<file path="config.mk">
export PLATFORM = ihp-sg13g2
export DESIGN_NAME = iterative_alu_ctrl
export DESIGN_NICKNAME = d
export VERILOG_FILES = /design/src/rtl/function_codes_pkg.sv /design/src/rtl/branch_compare.sv /design/src/rtl/iterative_alu_ctrl.sv
export SDC_FILE = /design/constraint.sdc
export NUM_CORES = 1
export LEC_CHECK = 0
export ABC_AREA = 0
export BUFFER_PORTS_ARGS = -buffer_cell sg13g2_buf_2
export CAP_MARGIN = 5
export CELL_PAD_IN_SITES_DETAIL_PLACEMENT = 0
export CELL_PAD_IN_SITES_GLOBAL_PLACEMENT = 1
export CORE_MARGIN = 20
export CORE_UTILIZATION = 50
export DETAILED_ROUTE_END_ITERATION = 10
export MAX_ROUTING_LAYER = Metal4
export PLACE_DENSITY = 0.95
export REMOVE_ABC_BUFFERS = 1
export SLEW_MARGIN = 20
export SYNTH_ARGS = -nofsm -noshare
export SYNTH_HDL_FRONTEND = slang
export SYNTH_SLANG_ARGS = --single-unit
</file>
<file path="constraint.sdc">
create_clock -name clk -period 6.3 [get_ports clk]
set_input_delay 0.315 -clock clk [delete_from_list [all_inputs] [get_ports clk]]
set_output_delay 0.315 -clock clk [all_outputs]
set_load 0.005 [all_outputs]
</file>
<file path="src/rtl/function_codes_pkg.sv">
// Shared instruction function codes and execute-stage sequencing types.
package function_codes_pkg;

    // {funct7, funct3} for the OP/OP-IMM integer group
    typedef enum logic [9:0] {
        ADD  = 10'h000,
        SLL  = 10'h001,
        SLT  = 10'h002,
        SLTU = 10'h003,
        XOR  = 10'h004,
        SRL  = 10'h005,
        OR   = 10'h006,
        AND  = 10'h007,
        SUB  = 10'h100,
        SRA  = 10'h105
    } funct7_func3_t;

    typedef enum logic [2:0] {
        BEQ  = 3'b000,
        BNE  = 3'b001,
        BLT  = 3'b100,
        BGE  = 3'b101,
        BLTU = 3'b110,
        BGEU = 3'b111
    } branch_func3_t;

    typedef enum logic [1:0] {
        IDLE,
        SHIFT,
        HOLD
    } alu_seq_state_t;

    typedef enum logic [1:0] {
        SH_LL,
        SH_RL,
        SH_RA
    } shift_kind_t;

    localparam int unsigned SHAMT_W = $clog2(32);

endpackage

</file>
<file path="src/rtl/branch_compare.sv">
// Combinational branch condition evaluation with illegal-code detection.
module branch_compare
    import function_codes_pkg::*;
#(
    parameter int unsigned XLEN = 32
) (
    input  logic [XLEN-1:0] a,
    input  logic [XLEN-1:0] b,
    input  branch_func3_t   funct,
    output logic            taken,
    output logic            illegal
);

    logic eq;
    logic lt_s;
    logic lt_u;

    assign eq   = (a == b);
    assign lt_s = ($signed(a) < $signed(b));
    assign lt_u = (a < b);

    always_comb begin
        taken   = 1'b0;
        illegal = 1'b0;
        case (funct)
            BEQ:     taken = eq;
            BNE:     taken = !eq;
            BLT:     taken = lt_s;
            BGE:     taken = !lt_s;
            BLTU:    taken = lt_u;
            BGEU:    taken = !lt_u;
            default: illegal = 1'b1;
        endcase
    end

endmodule

</file>
<file path="src/rtl/iterative_alu_ctrl.sv">
// Execute-stage ALU sequencer: single-cycle logic/arith/compare, iterative shifts,
// results held on a valid/ready output until consumed.
module iterative_alu_ctrl
    import function_codes_pkg::*;
#(
    parameter int unsigned XLEN       = 32,
    parameter int unsigned SHIFT_STEP = 1
) (
    input  logic            clk,
    input  logic            rst,
    input  logic            in_valid,
    output logic            in_ready,
    input  logic            in_is_branch,
    input  logic [9:0]      in_funct,
    input  logic [2:0]      in_branch_funct,
    input  logic [XLEN-1:0] in_a,
    input  logic [XLEN-1:0] in_b,
    output logic            out_valid,
    input  logic            out_ready,
    output logic [XLEN-1:0] out_result,
    output logic            out_taken,
    output logic            out_illegal,
    output logic            busy
);

    localparam int unsigned SHW = $clog2(XLEN);
    // One extra bit so SHIFT_STEP == XLEN is representable
    localparam logic [SHW:0] STEP = (SHW + 1)'(SHIFT_STEP);

    alu_seq_state_t state_q, state_d;
    logic [XLEN-1:0] a_q, a_d;
    logic [SHW-1:0]  rem_q, rem_d;
    shift_kind_t     kind_q, kind_d;
    logic            sign_q, sign_d;
    logic [XLEN-1:0] res_q, res_d;
    logic            taken_q, taken_d;
    logic            ill_q, ill_d;

    funct7_func3_t   funct;
    logic [XLEN-1:0] alu_res;
    logic            alu_ill;
    logic            is_shift;
    shift_kind_t     acc_kind;
    logic            br_taken;
    logic            br_ill;
    logic            accept;

    logic [SHW:0]    step;
    logic [XLEN-1:0] shifted;
    logic [SHW-1:0]  rem_next;

    assign funct  = funct7_func3_t'(in_funct);
    assign accept = in_valid && in_ready;

    branch_compare #(
        .XLEN(XLEN)
    ) u_branch_compare (
        .a      (in_a),
        .b      (in_b),
        .funct  (branch_func3_t'(in_branch_funct)),
        .taken  (br_taken),
        .illegal(br_ill)
    );

    always_comb begin
        alu_res  = '0;
        alu_ill  = 1'b0;
        is_shift = 1'b0;
        acc_kind = SH_LL;
        case (funct)
            ADD:  alu_res = in_a + in_b;
            SUB:  alu_res = in_a - in_b;
            AND:  alu_res = in_a & in_b;
            OR:   alu_res = in_a | in_b;
            XOR:  alu_res = in_a ^ in_b;
            SLT:  alu_res = {{(XLEN-1){1'b0}}, ($signed(in_a) < $signed(in_b))};
            SLTU: alu_res = {{(XLEN-1){1'b0}}, (in_a < in_b)};
            SLL: begin
                is_shift = 1'b1;
                acc_kind = SH_LL;
            end
            SRL: begin
                is_shift = 1'b1;
                acc_kind = SH_RL;
            end
            SRA: begin
                is_shift = 1'b1;
                acc_kind = SH_RA;
            end
            default: alu_ill = 1'b1;
        endcase
    end

    // step = min(SHIFT_STEP, remaining), so the last iteration never overshoots
    always_comb begin
        step = ({1'b0, rem_q} < STEP) ? {1'b0, rem_q} : STEP;
        rem_next = rem_q - step[SHW-1:0];
        case (kind_q)
            SH_LL:   shifted = a_q << step;
            SH_RL:   shifted = a_q >> step;
            SH_RA:   shifted = (a_q >> step) | (sign_q ? ~({XLEN{1'b1}} >> step) : '0);
            default: shifted = a_q;
        endcase
    end

    always_comb begin
        state_d = state_q;
        a_d     = a_q;
        rem_d   = rem_q;
        kind_d  = kind_q;
        sign_d  = sign_q;
        res_d   = res_q;
        taken_d = taken_q;
        ill_d   = ill_q;
        case (state_q)
            IDLE: begin
                if (accept) begin
                    state_d = HOLD;
                    res_d   = '0;
                    taken_d = 1'b0;
                    ill_d   = 1'b0;
                    if (in_is_branch) begin
                        taken_d = br_taken;
                        ill_d   = br_ill;
                    end else if (alu_ill) begin
                        ill_d = 1'b1;
                    end else if (is_shift) begin
                        a_d    = in_a;
                        rem_d  = in_b[SHW-1:0];
                        kind_d = acc_kind;
                        sign_d = in_a[XLEN-1];
                        if (in_b[SHW-1:0] == '0) begin
                            res_d = in_a;
                        end else begin
                            state_d = SHIFT;
                        end
                    end else begin
                        res_d = alu_res;
                    end
                end
            end
            SHIFT: begin
                a_d   = shifted;
                rem_d = rem_next;
                if (rem_next == '0) begin
                    res_d   = shifted;
                    state_d = HOLD;
                end
            end
            HOLD: begin
                if (out_ready) begin
                    state_d = IDLE;
                end
            end
            default: state_d = IDLE;
        endcase
    end

    always_ff @(posedge clk or posedge rst) begin
        if (rst) begin
            state_q <= IDLE;
            a_q     <= '0;
            rem_q   <= '0;
            kind_q  <= SH_LL;
            sign_q  <= 1'b0;
            res_q   <= '0;
            taken_q <= 1'b0;
            ill_q   <= 1'b0;
        end else begin
            state_q <= state_d;
            a_q     <= a_d;
            rem_q   <= rem_d;
            kind_q  <= kind_d;
            sign_q  <= sign_d;
            res_q   <= res_d;
            taken_q <= taken_d;
            ill_q   <= ill_d;
        end
    end

    assign in_ready    = (state_q == IDLE) && !rst;
    assign out_valid   = (state_q == HOLD);
    assign busy        = (state_q != IDLE);
    assign out_result  = res_q;
    assign out_taken   = taken_q;
    assign out_illegal = ill_q;

endmodule
</file>
# After elaboration in Yosys (flattened, before gate mapping)
# Index checks and enable logic that the tools add are counted.
# totals
regBits,76
output_inout_bits,37
elab_cells,106
input_bits,82
# op_classes
add_sub_neg,3
bitwise_logic,6
shift,3
order_cmp,3
mux,36
n_eq_ne,25
n_reduce_logical,22
# op_table
op,n
two-way mux 32 bit,11
case mux 32 bit (7 select lines),1
case mux 32 bit (2 select lines),2
case mux 32 bit (3 select lines),1
< comparator 32 bit,2
bitwise OR 32 bit,2
equality test 10 x 3 -> 1 bit (second input constant),4
adder 32 bit,1
AND 32 bit,1
equality test 32 bit,1
NOT 32 bit,1
left shift 32 x 5 -> 32 bit,1
right shift 32 x 5 -> 32 bit,1
right shift 32 x 5 -> 32 bit (first input constant),1
subtractor 32 bit,1
bitwise XOR 32 bit,1
two-way mux 5 bit,5
equality test 10 x 2 -> 1 bit (second input constant),2
equality test 10 x 9 -> 1 bit (second input constant),2
two-way mux 2 bit,7
equality test 3 bit (second input constant),4
equality test 10 x 1 -> 1 bit (second input constant),1
logical NOT 10 bit,1
logical NOT 5 bit,2
24 further kinds,42

# Longest topological paths before layout
# Gate-level depths: netlist (run 1).
# depth
ltp_word,9
depth_mapped,16
depth_no_buf,12

# Modules after synthesis
# A second synthesis (run 1) with hierarchy kept.
# hier_totals
hier_cells,1597
hier_area_um2,18095.3
# by_module_without_submodules
mod,cells_per_inst,seq_area_each_um2,area_each_um2,n_inst
iterative_alu_ctrl,1374,3723.1,15936.3,1
branch_compare,223,0.0,2159.0,1

# Worst setup path after synthesis (run 1)
# Ideal clock, no wire load.
# synth_timing
path_kind,in2reg
startpoint,input port rst
endpoint,"register res_q[17], in the netlist out_result[17]"
setup_ns,0.122
required_time_ns,6.178
stages,8
arrival_ns,2.686
n_path_buf,3
path_slack_ns,3.493
cell_sequence,inv_1 > nand2_1 > o21ai_1 > nor2b_1 > buf_1 > buf_1 > buf_1 > mux2_1
# synth_between
elab_chain_cells,5
# synth_rtl
item,line,text
start: declaration,iterative_alu_ctrl.sv:10,"input logic rst,"
logical NOT 1 bit,iterative_alu_ctrl.sv:181,assign in_ready = (state_q == IDLE) && !rst;
logical AND 1 bit,iterative_alu_ctrl.sv:181,
logical AND 1 bit,iterative_alu_ctrl.sv:53,assign accept = in_valid && in_ready;
!= test 2 bit (no line),-,
AND reduction 3 bit (no line),-,
end signal: assignment,iterative_alu_ctrl.sv:175,res_q <= res_d;
end: declaration,iterative_alu_ctrl.sv:35,"logic [XLEN-1:0] res_q, res_d;"
# Every way passes these cells.
# A chain may end at the register's enable or synchronous reset.

# Worst setup path after layout (run 1)
# layout_timing
startpoint,input port in_a[1]
endpoint,"register res_q[26], in the netlist out_result[26]"
# layout_between
elab_chain_cells,7
elab_cells_between_ends,8
classes_between,2 x add/sub; 6 x mux
# layout_rtl
item,line,text
start: declaration,iterative_alu_ctrl.sv:16,"input logic [XLEN-1:0] in_a,"
subtractor 32 bit or adder 32 bit (tied branches),"iterative_alu_ctrl.sv:72, iterative_alu_ctrl.sv:71",
case mux 32 bit (7 select lines) (*),iterative_alu_ctrl.sv:70,case (funct)
two-way mux 32 bit (*),iterative_alu_ctrl.sv:127,end else if (is_shift) begin
two-way mux 32 bit (*),iterative_alu_ctrl.sv:125,end else if (alu_ill) begin
two-way mux 32 bit (*),iterative_alu_ctrl.sv:122,if (in_is_branch) begin
two-way mux 32 bit (*),iterative_alu_ctrl.sv:117,if (accept) begin
case mux 32 bit (2 select lines) (*),iterative_alu_ctrl.sv:115,case (state_q)
# Every way passes the cells marked *; elsewhere a longest branch is shown, timed or not. The select of a mux whose other input is x is not followed.

==> results_dict.tcl, run 1 <==
set metrics [dict create \
    yosysWarnings 1 \
    synth_simple_gate_area_share_pct 35.52 \
    violations "max-fanout violations" \
    powerDensity_nw_per_um2 84.25 \
    stdcell_area_sq_um 19390 \
    layout-drive-gt1-share_pct 8.492 \
    drv_cap 0 \
    yosysUniqueCellTypes 37 \
    crit_arrival_ns 2.73 \
    worstRegToRegCells 11 \
    cp.required_ns 6.45 \
    clkPwrFrac_pct 34.1 \
    hpwlAfterDp_microns 39580 \
    drc 0 \
    muxShareOfSynthArea_pct 1.634 \
    fin_skew_ns 0.007999 \
    hp-class "in2reg" \
    synth_xor_area_share_pct 3.594 \
    clock-root-buffer "buf_8" \
    vias 12140 \
    grt_overflow 0 \
    worstPathMaxFanout 8 \
    ir_worst_vdd_v 0.006346 \
    grt_pass1_wl_microns 75640 \
    cts_tree "built" \
    finalHoldViolations 0 \
    viasPerCell 7.014 \
    tightest_slew_ns 0.5290 \
    grt_use_total_pct 17.00 \
    die_height_microns 228.5 \
    r2r_end "out_result[21]" \
    areaGrowthSynthToFinish_pct 9.065 \
    finalMaxSlewViolations 0 \
    wl_metal3_microns 22400 \
    grt_max_degree 17 \
    critical_path_class "in2reg" \
    wl_metal2_microns 22940 \
    synth_compound_area_share_pct 28.35 \
    postPlaceCellArea_sq_um 18610 \
    leakage_nw 1042 \
    cts_num_sinks 76 \
    critPathCapture "out_result[26]" \
    netlist_area_sq_um 17770 \
    drv_fanout 1 \
    drt_pass1_iterations 5 \
    gp_congestion 0.6462 \
    status "finished, violations left" \
    cts_buffers 17 \
    wire_per_inst_microns 28.38 \
    drt_wl_total_microns 49130 \
    r2r_setup_slack_ns 4.01 \
    yosysSeqAreaShare_pct 20.95 \
    fin_nets 1811 \
    io_buffers 118 \
    drt_iter0_drc 949 \
    fmax_mhz 387.6 \
    synthCells 1595 \
    setup_tns_ns 0 \
    cts_resized 0 \
    coreArea_sq_um 34850 \
    clockBufferDepth 2 \
    wl_metal4_microns 3794 \
    boundaryPins 119 \
    rsz0062_at_grt "no" \
    syn_area_per_cell_sq_um 11.14 \
    critPathLaunch "in_a[1]" \
    synth_seq_cells 76 \
    slew_headroom_pct 78.90 \
    ctsHoldBuffers 0 \
    taps 0 \
    initial_utilization_pct 51.00 \
    reg2reg_from "rem_q[2]" \
    dieArea_sq_um 52230 \
    end_kind "flip-flop" \
    period_share_pct 40.95 \
    antenna_cells 0 \
    fin_crit_ns 2.580 \
    hold_path_depth 3 \
    sw_frac_of_total_pct 25.71 \
    antenna_found_initial 0 \
    combinationalPowerShare_pct 23.0 \
    power_frac_seq_pct 43.0 \
    start_kind "primary input" \
    setup_viol 0 \
    die_w_microns 228.5 \
    worstSkewPairLatency_ns 0.30 \
    htree_levels 4 \
    grt_pass1_vias 11450 \
    postCtsSetupRepairBufs 0 \
    power.internal_w 0.001212 \
    synth_comb_area_leader "simple AND/OR/NAND/NOR gates" \
    p_sw_w 0.0004199 \
    path_clk_slew_ns 0.03 \
    drtAntennaViolNets 0 \
    rows 49 \
]
## state kept, by name, indices dropped and copies added (netlist names)
register,count
out_result,32
out_taken,1
a_q,32
state_q,2
rem_q,5
out_illegal,1
kind_q,2
sign_q,1
## through the flow
step	util (%)	total power (W)	setup slack, ns	cells	hold slack [ns]
floorplan	-	0.0009193	2.693	1432	0.2701
global placement	53.41	0.001066	3.557	1710	0.2721
detailed placement	53.41	0.001073	3.464	1710	0.2765
CTS	55.62	0.001630	3.800	1731	0.1866
global route	55.62	0.001697	3.570	1731	0.1971
finish	55.62	0.001633	3.720	1731	0.2045
## worst max-delay path, stage by stage
cell	delay, ns
buf_2	0.06
buf_1	0.16
nand3_1	0.07
nand4_1	0.21
a21o_1	0.19
nand3_1	0.06
nand3b_1	0.29
a221oi_1	0.47
a21oi_1	0.24
o21ai_1	0.16
and3_1	0.16
a221oi_1	0.08
nand3b_1	0.13
a221oi_1	0.14
## cells in the final DEF, fill, tap and decap left out, drive strengths merged
master  instances
xor2           23
nand2b         76
and3           11
or4             5
and4            5
o21ai         236
nor4           20
buf           295
nand3          92
a21oi         114
a21o           39
nand4          20
nand3b         16
nor2          105
nor3           30
nand2         244
a22oi          52
nor2b          32
mux2           16
dfrbpq         76
and2           25
or2            44
or3             7
xnor2          21
a221oi         55
inv            72
## cells in the mapped netlist (all sizes together)
library cell / n / share of area, %
nand4: 20 / 1.2
xnor2: 21 / 1.7
nand2b: 76 / 3.9
a221oi: 55 / 4.5
buf: 163 / 7.8
and2: 25 / 1.3
dfrbpq: 76 / 21
o21ai: 236 / 12
a21o: 39 / 2.8
nand3: 92 / 4.7
and3: 11 / 0.79
a22oi: 52 / 3.2
inv: 68 / 2.1
nor2: 105 / 4.3
or3: 7 / 0.51
nor2b: 32 / 1.7
nor4: 20 / 1.4
xor2: 23 / 1.9
mux2: 16 / 1.6
nor3: 30 / 1.5
or2: 44 / 2.2
a21oi: 114 / 5.8
and4: 5 / 0.41
or4: 5 / 0.41
nand3b: 16 / 1.1
nand2: 244 / 10
## routing by layer
| layer | track usage, % | vias to the layer above | share of wire, % |
|---|---|---|---|
| Metal5 | - | - | 0 |
| Metal1 | - | 5860 | - |
| Metal4 | 0.5501 | 0 | 7.7 |
| Metal2 | 29.75 | 5609 | 47 |
| Metal3 | 19.88 | 672 | 46 |
## power by group through the flow
stage	sequential, W	clock [W]	combinational [W]
floorplan	0.000701	0	0.000219
finish	0.000701	0.000556	0.000376
CTS	0.000701	0.000559	0.000370
detailed placement	0.000706	0	0.000367
global route	0.000705	0.000580	0.000412
global placement	0.000706	0	0.000361
## cell type report
cell class / instances / area [sq um]
fillers: 2126 / 15470
clock inverters: 4 / 21.77
clock buffers: 17 / 749.3
inverters: 68 / 377.4
multi-input cells: 1288 / 12280
repair buffers: 278 / 2232
flip-flops and latches: 76 / 3723
## worst min path at each step
stage,startpoint,endpoint
3_3_place_gp,out_result[2],out_result[2]
3_5_place_dp,out_illegal,out_illegal
4_1_cts,out_ready,state_q[1]
2_1_floorplan,out_illegal,out_illegal
6_report,out_ready,state_q[1]
5_1_grt,out_ready,state_q[1]
## kinds of logic after synthesis
kind of cell           count (synthesis)
AO/OA/AOI/OAI                        496
XOR/XNOR                              44
buffers and inverters                231
flip-flops                            76
multiplexers                          16
AND/OR/NAND/NOR                      732
No activity file was read; power rests on OpenSTA's default activity.
==> inputs of run 2 (changes only) <==
CORE_UTILIZATION = 46   (was 50)
PLACE_DENSITY = 0.94   (was 0.95)
clock period = 2.7 ns   (was 6.3 ns; I/O delays follow)
==> run 2 against run 1 <==
- critical endpoint is now out_result[0]
- highest routed layer unchanged
- hold slack worse by 0.17 ns
- non-clock buffer count up 24
- cell count up 1.4%
- total power up 130%
- the run still ends with max-fanout violations unresolved
==> results_dict.tcl, run 2 (same netlist as run 1, synthesis figures left out) <==
set metrics [dict create \
    final_common_cell "nand2_1" \
    critPathLaunch "in_b[5]" \
    worstSkewPairLatency_ns 0.30 \
    io_buffers 118 \
    whs_ns 0.03345 \
    r2r_setup_slack_ns 0.66 \
    clock-root-buffer "buf_8" \
    vias 12100 \
    start_kind "primary input" \
    grt_overflow 0 \
    wire_per_inst_microns 28.43 \
    ctsHoldBuffers 0 \
    fin_crit_ns 2.302 \
    areaGrowthSynthToFinish_pct 10.13 \
    status "finished, violations left" \
    violations "max-fanout violations" \
    viasPerCell 6.893 \
    die_w_microns 236.6 \
    drv_cap 0 \
    setup_viol 0 \
    antenna_cells 0 \
    use_metal2_pct 28.20 \
    dpl.cell_count 1734 \
    multi_input_area_sq_um 12280 \
    drc 0 \
    slew_headroom_pct 78.12 \
    boundaryPins 119 \
    reg2reg_from "state_q[0]" \
    p_total_w 0.003812 \
    die_height_microns 236.6 \
    finalMaxSlewViolations 0 \
    end_kind "flip-flop" \
    cp.required_ns 2.85 \
    taps 0 \
    period_share_pct 85.26 \
    finalHoldViolations 0 \
    critical_path_class "in2reg" \
    dieArea_sq_um 55960 \
    layout-drive-gt1-share_pct 8.832 \
    r2r_end "out_result[21]" \
    worstRegToRegCells 7 \
    final_core_util_pct 51.72 \
    grt_busiest_layer "Metal2" \
    grt_pass1_vias 11550 \
    grt_pass1_wl_microns 76620 \
    path_clk_slew_ns 0.03 \
    gp_congestion 0.6682 \
    grt_max_degree 17 \
    cts_resized 0 \
    drv_fanout 1 \
    grtUsagemetal4_pct 0.6747 \
    initial_utilization_pct 46.96 \
    fin_nets 1835 \
    critPathCapture "out_result[0]" \
    drt_iter0_drc 984 \
    fin_cells 1755 \
    drt_wl_total_microns 49890 \
    clockBufferDepth 2 \
    cts_buffers 17 \
    rsz0062_at_grt "no" \
    cts_num_sinks 76 \
    nFillCells 2305 \
    htree_levels 4 \
    coreArea_sq_um 37850 \
    postCtsSetupRepairBufs 0 \
    drt_pass1_iterations 5 \
    worstPathMaxFanout 8 \
    grt_use_metal3_pct 18.68 \
    ir_worst_vdd_v 0.004315 \
    cts_tree "built" \
    grt_use_total_pct 16.09 \
    rows 51 \
    hp-class "in2reg" \
    leakage_nw 1228 \
    powerDensity_nw_per_um2 194.7 \
    drtAntennaViolNets 0 \
    fmax_mhz 434.4 \
    ff_latch_area_sq_um 3723 \
    fin_skew_ns 0.006027 \
    crit_arrival_ns 2.45 \
    hpwlAfterDp_microns 41070 \
    antenna_found_initial 0 \
    tightest_slew_ns 0.5485 \
    final_cell_mix "nand2_1 (244), o21ai_1 (236), buf_1 (176)" \
]
-- run 2: changes by cell type in the layout (fill, tap and decap cells not counted), sizes merged --
cell | before | now
buf | 295 | 319
-- run 2: where the power goes --
part	switching, W	total, W	internal [W]
logic	0.000530	0.000885	0.000355
clock network	0.000396	0.00129	0.000891
registers	0.0000524	0.00164	0.00159
total	0.000978	0.00381	0.00283
-- run 2: how the worst min path moves through the flow --
stage                        from       endpoint  slack, ns  cells after the start
finish                  out_ready     state_q[1]       0.03                      3
global placement    out_result[2]  out_result[2]       0.27                      2
global route            out_ready     state_q[1]       0.02                      3
floorplan                in_a[31]         sign_q       0.24                      2
detailed placement  out_result[2]  out_result[2]       0.28                      2
CTS                     out_ready     state_q[1]      0.007                      3
-- run 2: routing by layer --
metal	wire length (microns)	share of wire, %
Metal3	22390	45
Metal2	23300	47
Metal5	0	0
Metal4	4202	8.4
-- run 2: cell type report --
type,instances,share of cell area (%)
clock inverters,4,0.1112
multi-input cells,1288,62.75
clock buffers,17,3.828
inverters,68,1.928
flip-flops and latches,76,19.02
repair buffers,302,12.37
-- run 2: worst max-delay path: stages --
cell,delay [ns]
buf_2,0.06
buf_1,0.15
inv_1,0.09
a21o_1,0.14
a221oi_1,0.20
nor4_2,0.14
or4_1,0.27
a221oi_1,0.33
or3_2,0.21
and3_1,0.15
a221oi_1,0.06
nor4_2,0.21
nand4_1,0.15
a221oi_1,0.17
-- run 2: stage by stage --
| step | setup slack, ns | area (sq um) | TNS, ns |
|---|---|---|---|
| floorplan | -0.7267 | 16380 | -25.97 |
| global placement | 0.2335 | 18800 | 0 |
| detailed placement | 0.1347 | 18800 | 0 |
| CTS | 0.4517 | 19570 | 0 |
| global route | 0.2878 | 19570 | 0 |
| finish | 0.3979 | 19570 | 0 |
==> inputs of run 3 (changes only) <==
PLACE_DENSITY = not set   (was 0.94)
PLACE_DENSITY_LB_ADDON = 0.1   (was not set)
==> run 3 against run 2 <==
- register-to-register slack got worse by 0.07 ns
- highest routed layer unchanged
- largest power group unchanged
- final area grew 0.21%
- largest cell class unchanged
- combinational power up 1%
- utilization rose by 0.11 points
- critical path depth did not move
- critical path type unchanged
- first-iteration DRC count is 15% lower
- fmax decreased by 2.5%
- the run still ends with max-fanout violations unresolved
- sequential share of layout area about the same
==> results_dict.tcl, run 3 (same netlist as run 1, synthesis figures left out) <==
set metrics [dict create \
    cts_resized 0 \
    drt_pass1_iterations 5 \
    rows 51 \
    fin_skew_ns 0.004324 \
    htree_levels 4 \
    path_clk_slew_ns 0.03 \
    wl_metal3_microns 25220 \
    finalMaxSlewViolations 0 \
    cts_buffers 17 \
    rsz0062_at_grt "no" \
    antenna_cells 0 \
    cp.required_ns 2.86 \
    layout-drive-gt1-share_pct 8.827 \
    hpwlAfterDp_microns 42740 \
    leakage_nw 1199 \
    fin_crit_ns 2.361 \
    boundaryPins 119 \
    whs_ns 0.02813 \
    wire_per_inst_microns 29.96 \
    powerDensity_nw_per_um2 195.8 \
    worstPathMaxFanout 8 \
    worstSkewPairLatency_ns 0.30 \
    ir_worst_vdd_v 0.006652 \
    initial_utilization_pct 46.96 \
    fmax_mhz 423.5 \
    grt_overflow 0 \
    areaGrowthSynthToFinish_pct 10.36 \
    slew_headroom_pct 67.12 \
    period_share_pct 87.46 \
    drc 0 \
    end_kind "flip-flop" \
    fin_nets 1836 \
    drt_wl_total_microns 52610 \
    clock-root-buffer "buf_8" \
    vias 11860 \
    postCtsSetupRepairBufs 0 \
    crit_arrival_ns 2.52 \
    status "finished, violations left" \
    grt_max_degree 17 \
    final_cell_mix "nand2_1 (244), o21ai_1 (236), buf_1 (177)" \
    final_core_util_pct 51.83 \
    wl_metal2_microns 24740 \
    critical_path_class "in2reg" \
    die_w_microns 236.6 \
    io_buffers 118 \
    cts_tree "built" \
    grt_use_total_pct 17.11 \
    antenna_found_initial 0 \
    cts_num_sinks 76 \
    drtAntennaViolNets 0 \
    hp-class "in2reg" \
    start_kind "primary input" \
    viasPerCell 6.753 \
    setup_viol 0 \
    wl_metal4_microns 2647 \
    drt_iter0_drc 839 \
    grt_pass1_vias 11740 \
    drv_fanout 1 \
    finalHoldViolations 0 \
    coreArea_sq_um 37850 \
    drv_cap 0 \
    violations "max-fanout violations" \
    dieArea_sq_um 55960 \
    ctsHoldBuffers 0 \
    grt_pass1_wl_microns 80220 \
    tightest_slew_ns 0.8244 \
    taps 0 \
    die_height_microns 236.6 \
    gp_congestion 0.6326 \
    final_common_cell "nand2_1" \
    clockBufferDepth 2 \
]
## run 3: layout make-up
type                    instances  area, sq um
clock buffers                  17        749.3
repair buffers                303         2462
flip-flops and latches         76         3723
clock inverters                 4        21.77
inverters                      68        377.4
fillers                      2439        18230
multi-input cells            1288        12280
## run 3: power by group
| part | internal, W | switching [W] | total [W] |
|---|---|---|---|
| registers | 0.00159 | 0.0000495 | 0.00164 |
| logic | 0.000358 | 0.000539 | 0.000897 |
| clock network | 0.000891 | 0.000416 | 0.00131 |
## run 3: final timing paths
path	from	end	slack (ns)	depth (start not counted)
max	in_b[5]	out_result[0]	0.34	14
min	out_ready	state_q[1]	0.03	3
max reg2reg	rem_q[2]	out_result[15]	0.59	11
min reg2reg	out_illegal	out_illegal	0.28	2
max in group asynchronous	rst	a_q[23]	1.46	6
min in group asynchronous	rst	a_q[0]	0.39	3
## run 3: layer usage
layer / global-route usage (%) / part of all wire [%] / vias up
Metal5: - / 0 / -
Metal4: 0.2040 / 5.0 / 0
Metal2: 28.53 / 47 / 5528
Metal3: 21.42 / 48 / 417
Metal1: - / - / 5913
## run 3: worst max-delay path, cell delays in order
cell      delay, ns
buf_2          0.06
buf_1          0.15
inv_1          0.10
a21o_1         0.14
a221oi_1       0.19
nor4_2         0.13
or4_1          0.29
a221oi_1       0.36
or3_2          0.22
and3_1         0.14
a221oi_1       0.06
nor4_2         0.22
nand4_1        0.16
a221oi_1       0.17
## run 3: per-stage QoR
| step | total power (W) | worst slack [ns] | setup TNS (ns) | cell area [sq um] | instances |
|---|---|---|---|---|---|
| 6_report | 0.003840 | 0.3387 | 0 | 19620 | 1756 |
| 5_1_grt | 0.003995 | 0.1712 | 0 | 19620 | 1756 |
| 4_1_cts | 0.003839 | 0.4061 | 0 | 19620 | 1756 |
| 3_5_place_dp | 0.002528 | 0.09235 | 0 | 18840 | 1735 |
| 3_3_place_gp | 0.002519 | 0.1329 | 0 | 18840 | 1735 |
| 2_1_floorplan | 0.002145 | -0.7267 | -25.97 | 16380 | 1432 |
